$ cat config.mk
export PLATFORM = ihp-sg13g2
export DESIGN_NAME = qam_symbol_mapper
export DESIGN_NICKNAME = d
export VERILOG_FILES = /design/src/rtl/qam_symbol_mapper.sv
export SDC_FILE = /design/constraint.sdc
export NUM_CORES = 1
export LEC_CHECK = 0
export BUFFER_PORTS_ARGS = -buffer_cell sg13g2_buf_2
export CORE_AREA = 24 24 87 90
export CTS_BUF_LIST = sg13g2_buf_8
export DETAILED_ROUTE_END_ITERATION = 10
export DIE_AREA = 0 0 111 114
export HOLD_SLACK_MARGIN = 0.06
export PLACE_DENSITY = 0.73
export SYNTH_ARGS = -nofsm -noshare
export SYNTH_HDL_FRONTEND = slang
export SYNTH_SLANG_ARGS = --single-unit
$ cat constraint.sdc
create_clock -name clock -period 1.1 [get_ports clock]
set_input_delay 0 -clock clock [delete_from_list [all_inputs] [get_ports clock]]
set_output_delay 0 -clock clock [all_outputs]
set_load 0.01 [all_outputs]
$ cat src/rtl/qam_symbol_mapper.sv
// ============================================================================
// Module   : qam_symbol_mapper
// Purpose  : Packs strobed serial bits into 4-QAM/16-QAM symbols and maps each
//            symbol to signed I/Q levels. GRAY_MAP_EN selects Gray axis coding.
// Revision : 1.0 - initial release
// ============================================================================
`default_nettype none

module qam_symbol_mapper #(
   parameter int BITS_PER_SYM = 4,
   parameter int LVL_W        = 8,
   parameter int LVL_STEP     = 32
) (
   input  logic             clock,
   input  logic             reset,
   input  logic             map_en,
   input  logic             adat_in,
   input  logic             data_change,
   output logic [LVL_W-1:0] i_level,
   output logic [LVL_W-1:0] q_level,
   output logic             sym_valid,
   output logic [7:0]       sym_cnt,
   output logic             running
);

   localparam int CNT_W = (BITS_PER_SYM > 2) ? $clog2(BITS_PER_SYM) : 1;
   localparam logic [CNT_W-1:0] LAST_BIT = CNT_W'(BITS_PER_SYM - 1);

   localparam logic [LVL_W-1:0] LVL_M3 = LVL_W'(-3 * LVL_STEP);
   localparam logic [LVL_W-1:0] LVL_M1 = LVL_W'(-LVL_STEP);
   localparam logic [LVL_W-1:0] LVL_P1 = LVL_W'(LVL_STEP);
   localparam logic [LVL_W-1:0] LVL_P3 = LVL_W'(3 * LVL_STEP);

   localparam logic [0:0] ST_FILL = 1'b0;
   localparam logic [0:0] ST_RUN  = 1'b1;

   logic                    data_change_q;
   logic                    bit_stb;
   logic [CNT_W-1:0]        bit_cnt;
   // Only the earlier bits of a symbol need storage; the last bit is live on adat_in.
   logic [BITS_PER_SYM-2:0] sreg;
   logic [BITS_PER_SYM-1:0] sym_next;
   logic [LVL_W-1:0]        i_next;
   logic [LVL_W-1:0]        q_next;
   logic [0:0]              state;

   assign bit_stb  = data_change & ~data_change_q;
   assign sym_next = {sreg, adat_in};

   function automatic logic [LVL_W-1:0] map_pair(input logic [1:0] b);
      logic [1:0] ord;
`ifdef GRAY_MAP_EN
      ord = {b[1], b[1] ^ b[0]};
`else
      ord = b;
`endif
      case (ord)
         2'd0:    map_pair = LVL_M3;
         2'd1:    map_pair = LVL_M1;
         2'd2:    map_pair = LVL_P1;
         default: map_pair = LVL_P3;
      endcase
   endfunction

   if (BITS_PER_SYM == 4) begin : g_qam16
      assign i_next = map_pair(sym_next[3:2]);
      assign q_next = map_pair(sym_next[1:0]);
   end else if (BITS_PER_SYM == 2) begin : g_qam4
      assign i_next = sym_next[1] ? LVL_P1 : LVL_M1;
      assign q_next = sym_next[0] ? LVL_P1 : LVL_M1;
   end else begin : g_bad_bps
      $error("qam_symbol_mapper: BITS_PER_SYM must be 2 or 4");
      assign i_next = '0;
      assign q_next = '0;
   end

   always_ff @(posedge clock) begin
      if (reset) begin
         data_change_q <= 1'b0;
         bit_cnt       <= '0;
         sreg          <= '0;
         i_level       <= '0;
         q_level       <= '0;
         sym_valid     <= 1'b0;
         sym_cnt       <= 8'd0;
         state         <= ST_FILL;
      end else begin
         data_change_q <= data_change;
         sym_valid     <= 1'b0;
         // Disable takes priority over a coinciding strobe, discarding the partial symbol.
         if (!map_en) begin
            bit_cnt <= '0;
            sreg    <= '0;
            state   <= ST_FILL;
         end else if (bit_stb) begin
            if (bit_cnt == LAST_BIT) begin
               bit_cnt   <= '0;
               sreg      <= '0;
               i_level   <= i_next;
               q_level   <= q_next;
               sym_valid <= 1'b1;
               sym_cnt   <= sym_cnt + 8'd1;
               state     <= ST_RUN;
            end else begin
               bit_cnt <= bit_cnt + 1'b1;
               sreg    <= sym_next[BITS_PER_SYM-2:0];
            end
         end
      end
   end

   assign running = (state == ST_RUN);

endmodule

`default_nettype wire

==> results.toml, run 1 <==
[job]
cap_violations = 0

[synthesis]
synth_cells = 106
ys_warn_count = 1
seq_area_frac_synth = 0.568
syn_avg_cell_area_um2 = 17.1
ys_ff_latch = 21
syn_area_um2 = 1810
ys_types = 22

[die]
core_um2 = 3800
fp.dieW_um = 111
fp.dieH_um = 114
dieArea_um2 = 12700
tap_cells = 0
row_count = 16
ios = 31
initial_utilization = 0.477

[worst_setup_path]
max_stage_delay_ns = 0.34
crit_type = "primary input to register"
crit_path_max_fanout = 7
crit_buf_inv = 4
crit_required_ns = 1.12
r2r-end = "sym_cnt[5]$_SDFFE_PP0P_"
crit_slowest_cell = "dlygate4sd3_1"
end_kind = "register"
reg2reg_depth = 4
crit_path_start_kind = "primary input"
r2r_setup_slack_ns = 0.14
cpMostUsedCell = "buf_2"
path_cells = "dlygate4sd3_1 -> buf_2 -> nor2b_2 -> nand4_1 -> buf_2 -> buf_1 -> xnor2_1 -> nor2_1"
arrival_ns = 1.06
cp_top_family = "buffers and inverters"
r2r-start = "bit_cnt[0]$_SDFFE_PP0P_"

[drt]
wl_um = 3350
dr.pass1.iters = 4
avgRoutedWirePerCell_um = 20.8
drtAntennaViolNets = 0
vias_per_cell = 4.88
drt-initial-drc-count = 38
vias = 785
drcViolationCount = 0

[clock_network]
cts.sinks = 21
root_buffer = "buf_8"
clk_pin_slew_worst_paths_ns = 0.03
cts_buffers = 5
insertion_delay_ns = 0.14
tritoncts = "built"
cts.path.max_buffers = 2
cts_htree_levels = 2

[sta]
period_needed_ns = 1.04
period_share = 0.949
slew_violations = 0
fmax_mhz = 958
drv_fanout = 0
setup_tns_ns = 0
hold_ws_ns = 0.0912
fin_skew_ns = 0.000736
hold_violations = 0
worst_slack_ns = 0.0564
maxSlewHeadroom = 0.917
setup_viol = 0
worstMarginPinSlew_ns = 0.207

[cells_and_area]
stdcell_count = 161
antenna_cells = 0
final_util = 0.621
layout-drive-gt1-share = 0.205
fin_nets = 165
final_area_um2 = 2360
area_delta_synth_final_pct = 30.3

[placement]
hpwl_um = 2720
io_buffers = 20
finalWeightedCongestion = 0.507
dp_cells = 147
place_ws_ns = 0.127
placed_area_um2 = 2140

[worst_hold_path]
min_path_type = "primary input to register"
hp-start = "map_en"
whs_endpoint = "bit_cnt[0]$_SDFFE_PP0P_"
hold_path_depth = 3

[pwr]
ir_drop_mv = 5.41
power.leakage_nw = 101
power_frac_comb = 0.036
netSwitchingPower_uw = 235
clkPwrFrac = 0.328
swShare = 0.143
seqPwrFrac = 0.637
power_mw = 1.64
p_int_mw = 1.40
powerDensity_nw_per_um2 = 693

[global_routing]
grt_max_degree = 9
antenna_found_initial = 0
gr-total-overflow = 0
grt_pass1_wl_um = 5360
grt.total_usage = 0.0401
grt_pass1_vias = 807

[outcome]
status = "complete, no violations"
==> cell families (layout without fill, tap and decap cells) <==
| family | Yosys count | in the layout | synth area share |
|---|---|---|---|
| AOI/OAI and AO/OA | 11 | 11 | 0.0551 |
| muxes | 2 | 2 | 0.0220 |
| xor gates and xnor gates | 8 | 8 | 0.0641 |
| buffers and inverters | 19 | 45 | 0.0761 |
| and+or+nand+nor | 43 | 43 | 0.207 |
| DFF | 21 | 21 | 0.568 |
| other | 2 | 31 | 0.00801 |
==> final cells by class <==
| cell class | count | area [um^2] |
|---|---|---|
| timing repair buffer | 33 | 316 |
| clock inverter | 3 | 16.3 |
| sequential | 21 | 1030 |
| multi-input combinational | 64 | 637 |
| clock buffer | 5 | 118 |
| inverter | 4 | 21.8 |
| tie | 31 | 225 |
| fill | 203 | 1440 |
==> worst max path at each step <==
stage	from	endpoint	slack, ns	cells past startpoint
floorplan	data_change_q$_SDFF_PP0_	sym_cnt[2]$_SDFFE_PP0P_	0.15	5
global placement	sym_cnt[1]$_SDFFE_PP0P_	sym_cnt[7]$_SDFFE_PP0P_	0.15	4
detailed placement	sym_cnt[1]$_SDFFE_PP0P_	sym_cnt[5]$_SDFFE_PP0P_	0.13	4
CTS	data_change	sym_cnt[0]$_SDFFE_PP0P_	0.01	8
global route	data_change	sym_cnt[0]$_SDFFE_PP0P_	-0.003	8
finish	data_change	sym_cnt[0]$_SDFFE_PP0P_	0.06	8
==> sequential cells by signal, indices dropped and copies added (netlist names) <==
signal,flops
data_change_q,1
sreg,3
q_level,3
sym_cnt,8
i_level,2
running,1
bit_cnt,2
sym_valid,1
==> power groups by stage <==
| stage | clock network (mW) | logic, mW | registers, mW |
|---|---|---|---|
| 3_5_place_dp | 0 | 0.0463 | 1.05 |
| 2_1_floorplan | 0 | 0.0403 | 1.05 |
| 4_1_cts | 0.556 | 0.0530 | 1.04 |
| 3_3_place_gp | 0 | 0.0456 | 1.05 |
| 5_1_grt | 0.581 | 0.0658 | 1.04 |
| 6_report | 0.537 | 0.0582 | 1.04 |
==> worst min-delay path, stage by stage <==
cell	delay, ns
buf_2	0.08
nand2b_1	0.07
nor2_1	0.04
==> layer usage <==
layer	up-vias	wire length [um]	global-route usage	part of all wire
Metal3	16	1360	0.0566	0.40
Metal1	434	-	-	-
Metal4	0	59	0.00116	0.018
Metal2	335	1940	0.110	0.58
Metal5	-	0	0	0
==> cell usage in the layout (no fill, tap or decap), types with 5 or more instances in the layout <==
cell type and n:
buf_8 5, xnor2_1 7, inv_1 7, buf_2 23
tielo 10, nor2_1 12, dfrbpq_1 21, nor4_1 6
tiehi 21, buf_1 6, nand2_1 11, a21oi_1 9
==> synthesized netlist by cell type <==
| library cell | n | share of area |
|---|---|---|
| nor2b_1 | 3 | 0.015 |
| buf_4 | 1 | 0.0080 |
| tiehi | 1 | 0.0040 |
| xor2_1 | 1 | 0.0080 |
| mux2_2 | 2 | 0.022 |
| or3_1 | 2 | 0.014 |
| xnor2_1 | 7 | 0.056 |
| nor2b_2 | 1 | 0.0070 |
| nand2b_1 | 2 | 0.010 |
| nand2_1 | 11 | 0.044 |
| nand4_1 | 3 | 0.018 |
| nor3_1 | 1 | 0.0050 |
| tielo | 1 | 0.0040 |
| dfrbpq_1 | 21 | 0.57 |
| nand3_1 | 1 | 0.0050 |
| nor4_1 | 6 | 0.036 |
| a21oi_1 | 9 | 0.045 |
| buf_1 | 14 | 0.056 |
| nor2_1 | 12 | 0.048 |
| inv_1 | 4 | 0.012 |
| or2_1 | 1 | 0.0050 |
| o21ai_1 | 2 | 0.010 |
==> timing repair <==
action                     CTS  global route
hold buffers                 3             0
hold endpoints to repair     6             0
setup buffers                0             3
gates resized for setup      0             4
setup endpoints to repair    0             8
Note: power is estimated with default switching activity, not from simulation.
==> run 2: changes to the inputs <==
--- a/config.mk
+++ b/config.mk
@@ -17 +17,2 @@
 export SYNTH_SLANG_ARGS = --single-unit
+export TNS_END_PERCENT = 5
==> constraint.sdc (replaced) <==
create_clock -name clock -period 1.1 [get_ports clock]
set_input_delay 0.11 -clock clock [delete_from_list [all_inputs] [get_ports clock]]
set_output_delay 0.11 -clock clock [all_outputs]
set_load 0.01 [all_outputs]
==> run 2 against run 1 <==
Against the previous run:
- flip-flop and latch count stayed put
- clock power is 1% higher
- first-iteration DRC count up 100%
- critical path depth fell by 4
- global-route usage shrank 0.082 points
- critical path type is now register to register
==> results.toml, run 2 (synthesized netlist as in run 1, its figures left out) <==
[sta]
slew_violations = 0
period_share = 0.905
hold_ws_ns = 0.115
setup_viol = 0
period_needed_ns = 0.996
hold_violations = 0
drv_fanout = 0
worst_slack_ns = 0.104
setup_tns_ns = 0
fin_skew_ns = 0.00217
worstMarginPinSlew_ns = 0.238
fmax_mhz = 1000
rsz0062_at_grt = "false"
maxSlewHeadroom = 0.905

[cells_and_area]
final_area_um2 = 2270
top_regs = "sym_cnt (8), q_level (3), sreg (3)"
area_delta_synth_final_pct = 25.4
regMostFlops = "sym_cnt"
antenna_cells = 0
stdcell_count = 155
layout-drive-gt1-share = 0.181
fin_nets = 159
layout_common_cells = "dfrbpq_1, tiehi, buf_2"
largest_register_ffs = 8
final_util = 0.598

[clock_network]
tritoncts = "built"
cts_setup_buffers = 0
cts_resized = 0
clk_pin_slew_worst_paths_ns = 0.03
cts_htree_levels = 2
ctsHoldBuffers = 0
cts.path.max_buffers = 2
cts_buffers = 5
cts.sinks = 21
insertion_delay_ns = 0.14
root_buffer = "buf_8"

[worst_setup_path]
crit_buf_inv = 0
max_stage_delay_ns = 0.24
crit_type = "register to register"
end_kind = "register"
crit_slowest_cell = "nand4_1"
arrival_ns = 1.02
r2r-start = "sym_cnt[1]$_SDFFE_PP0P_"
critPathLaunch = "sym_cnt[1]$_SDFFE_PP0P_"
crit_required_ns = 1.12
cp_top_family = "simple AND/OR/NAND/NOR gates"
path_cells = "nand4_1 -> nor4_1 -> xnor2_1 -> nor2_1"
crit_path_start_kind = "register"
crit_path_max_fanout = 5

[worst_hold_path]
min_path_type = "primary input to register"
hp-start = "reset"

[drt]
avgRoutedWirePerCell_um = 20.7
wl_metal2_um = 1730
wl_um = 3210
metal4_length_um = 93
dr.pass1.iters = 4
vias_per_cell = 4.94
drcViolationCount = 0
wl_metal3_um = 1380
vias = 766
drtAntennaViolNets = 0
drt-initial-drc-count = 77

[job]
cap_violations = 0

[die]
initial_utilization = 0.477
fp.dieH_um = 114
core_um2 = 3800
fp.dieW_um = 111
row_count = 16
dieArea_um2 = 12700
tap_cells = 0
ios = 31

[global_routing]
antenna_found_initial = 0
grt_pass1_vias = 789
grt_pass1_wl_um = 5100
grt.total_usage = 0.0393
gr-total-overflow = 0
grt_max_degree = 9

[placement]
finalWeightedCongestion = 0.502
io_buffers = 20
hpwl_um = 2590
placed_area_um2 = 2140
place_ws_ns = 0.101
dp_cells = 147

[pwr]
seqPwrFrac = 0.637
power_frac_comb = 0.030
swShare = 0.146
p_int_mw = 1.40
powerDensity_nw_per_um2 = 720
clkPwrFrac = 0.332
netSwitchingPower_uw = 239
power_mw = 1.64
power.leakage_nw = 104
ir_drop_mv = 4.51

[outcome]
status = "complete, no violations"
==> run 2: cell count changes in the layout (fill, tap and decap cells not counted) <==
cell	change
buf_2	-3
dlygate4sd3_1	-3
buf_1	+1
buf_4	-1
nand2b_1	+1
nand2b_2	-1
==> run 2: final timing paths <==
kind              slack (ns)  cells after the start                 endpoint
setup reg to reg        0.10                      4  sym_cnt[7]$_SDFFE_PP0P_
hold / removal          0.12                      2  q_level[5]$_SDFFE_PP0P_
hold reg to reg         0.30                      2     sreg[2]$_SDFFE_PP0P_
setup / recovery        0.10                      4  sym_cnt[7]$_SDFFE_PP0P_
==> run 2: cell type report <==
| type | count | area (um^2) |
|---|---|---|
| Clock inverter | 3 | 16.3 |
| Multi-Input combinational cell | 64 | 631 |
| Inverter | 4 | 21.8 |
| Fill cell | 214 | 1530 |
| Timing Repair Buffer | 27 | 232 |
| Clock buffer | 5 | 118 |
| Tie cell | 31 | 225 |
| Sequential cell | 21 | 1030 |
==> run 2: power by group through the flow <==
stage	clock [mW]	sequential, mW	combinational, mW
2_1_floorplan	0	1.05	0.0403
4_1_cts	0.557	1.04	0.0463
6_report	0.544	1.04	0.0494
5_1_grt	0.587	1.04	0.0573
3_3_place_gp	0	1.05	0.0457
3_5_place_dp	0	1.05	0.0462
==> run 2: metal layers <==
| layer | GRT usage | share of wire |
|---|---|---|
| Metal2 | 0.101 | 0.54 |
| Metal3 | 0.0614 | 0.43 |
| Metal4 | 0 | 0.029 |
| Metal5 | 0 | 0 |
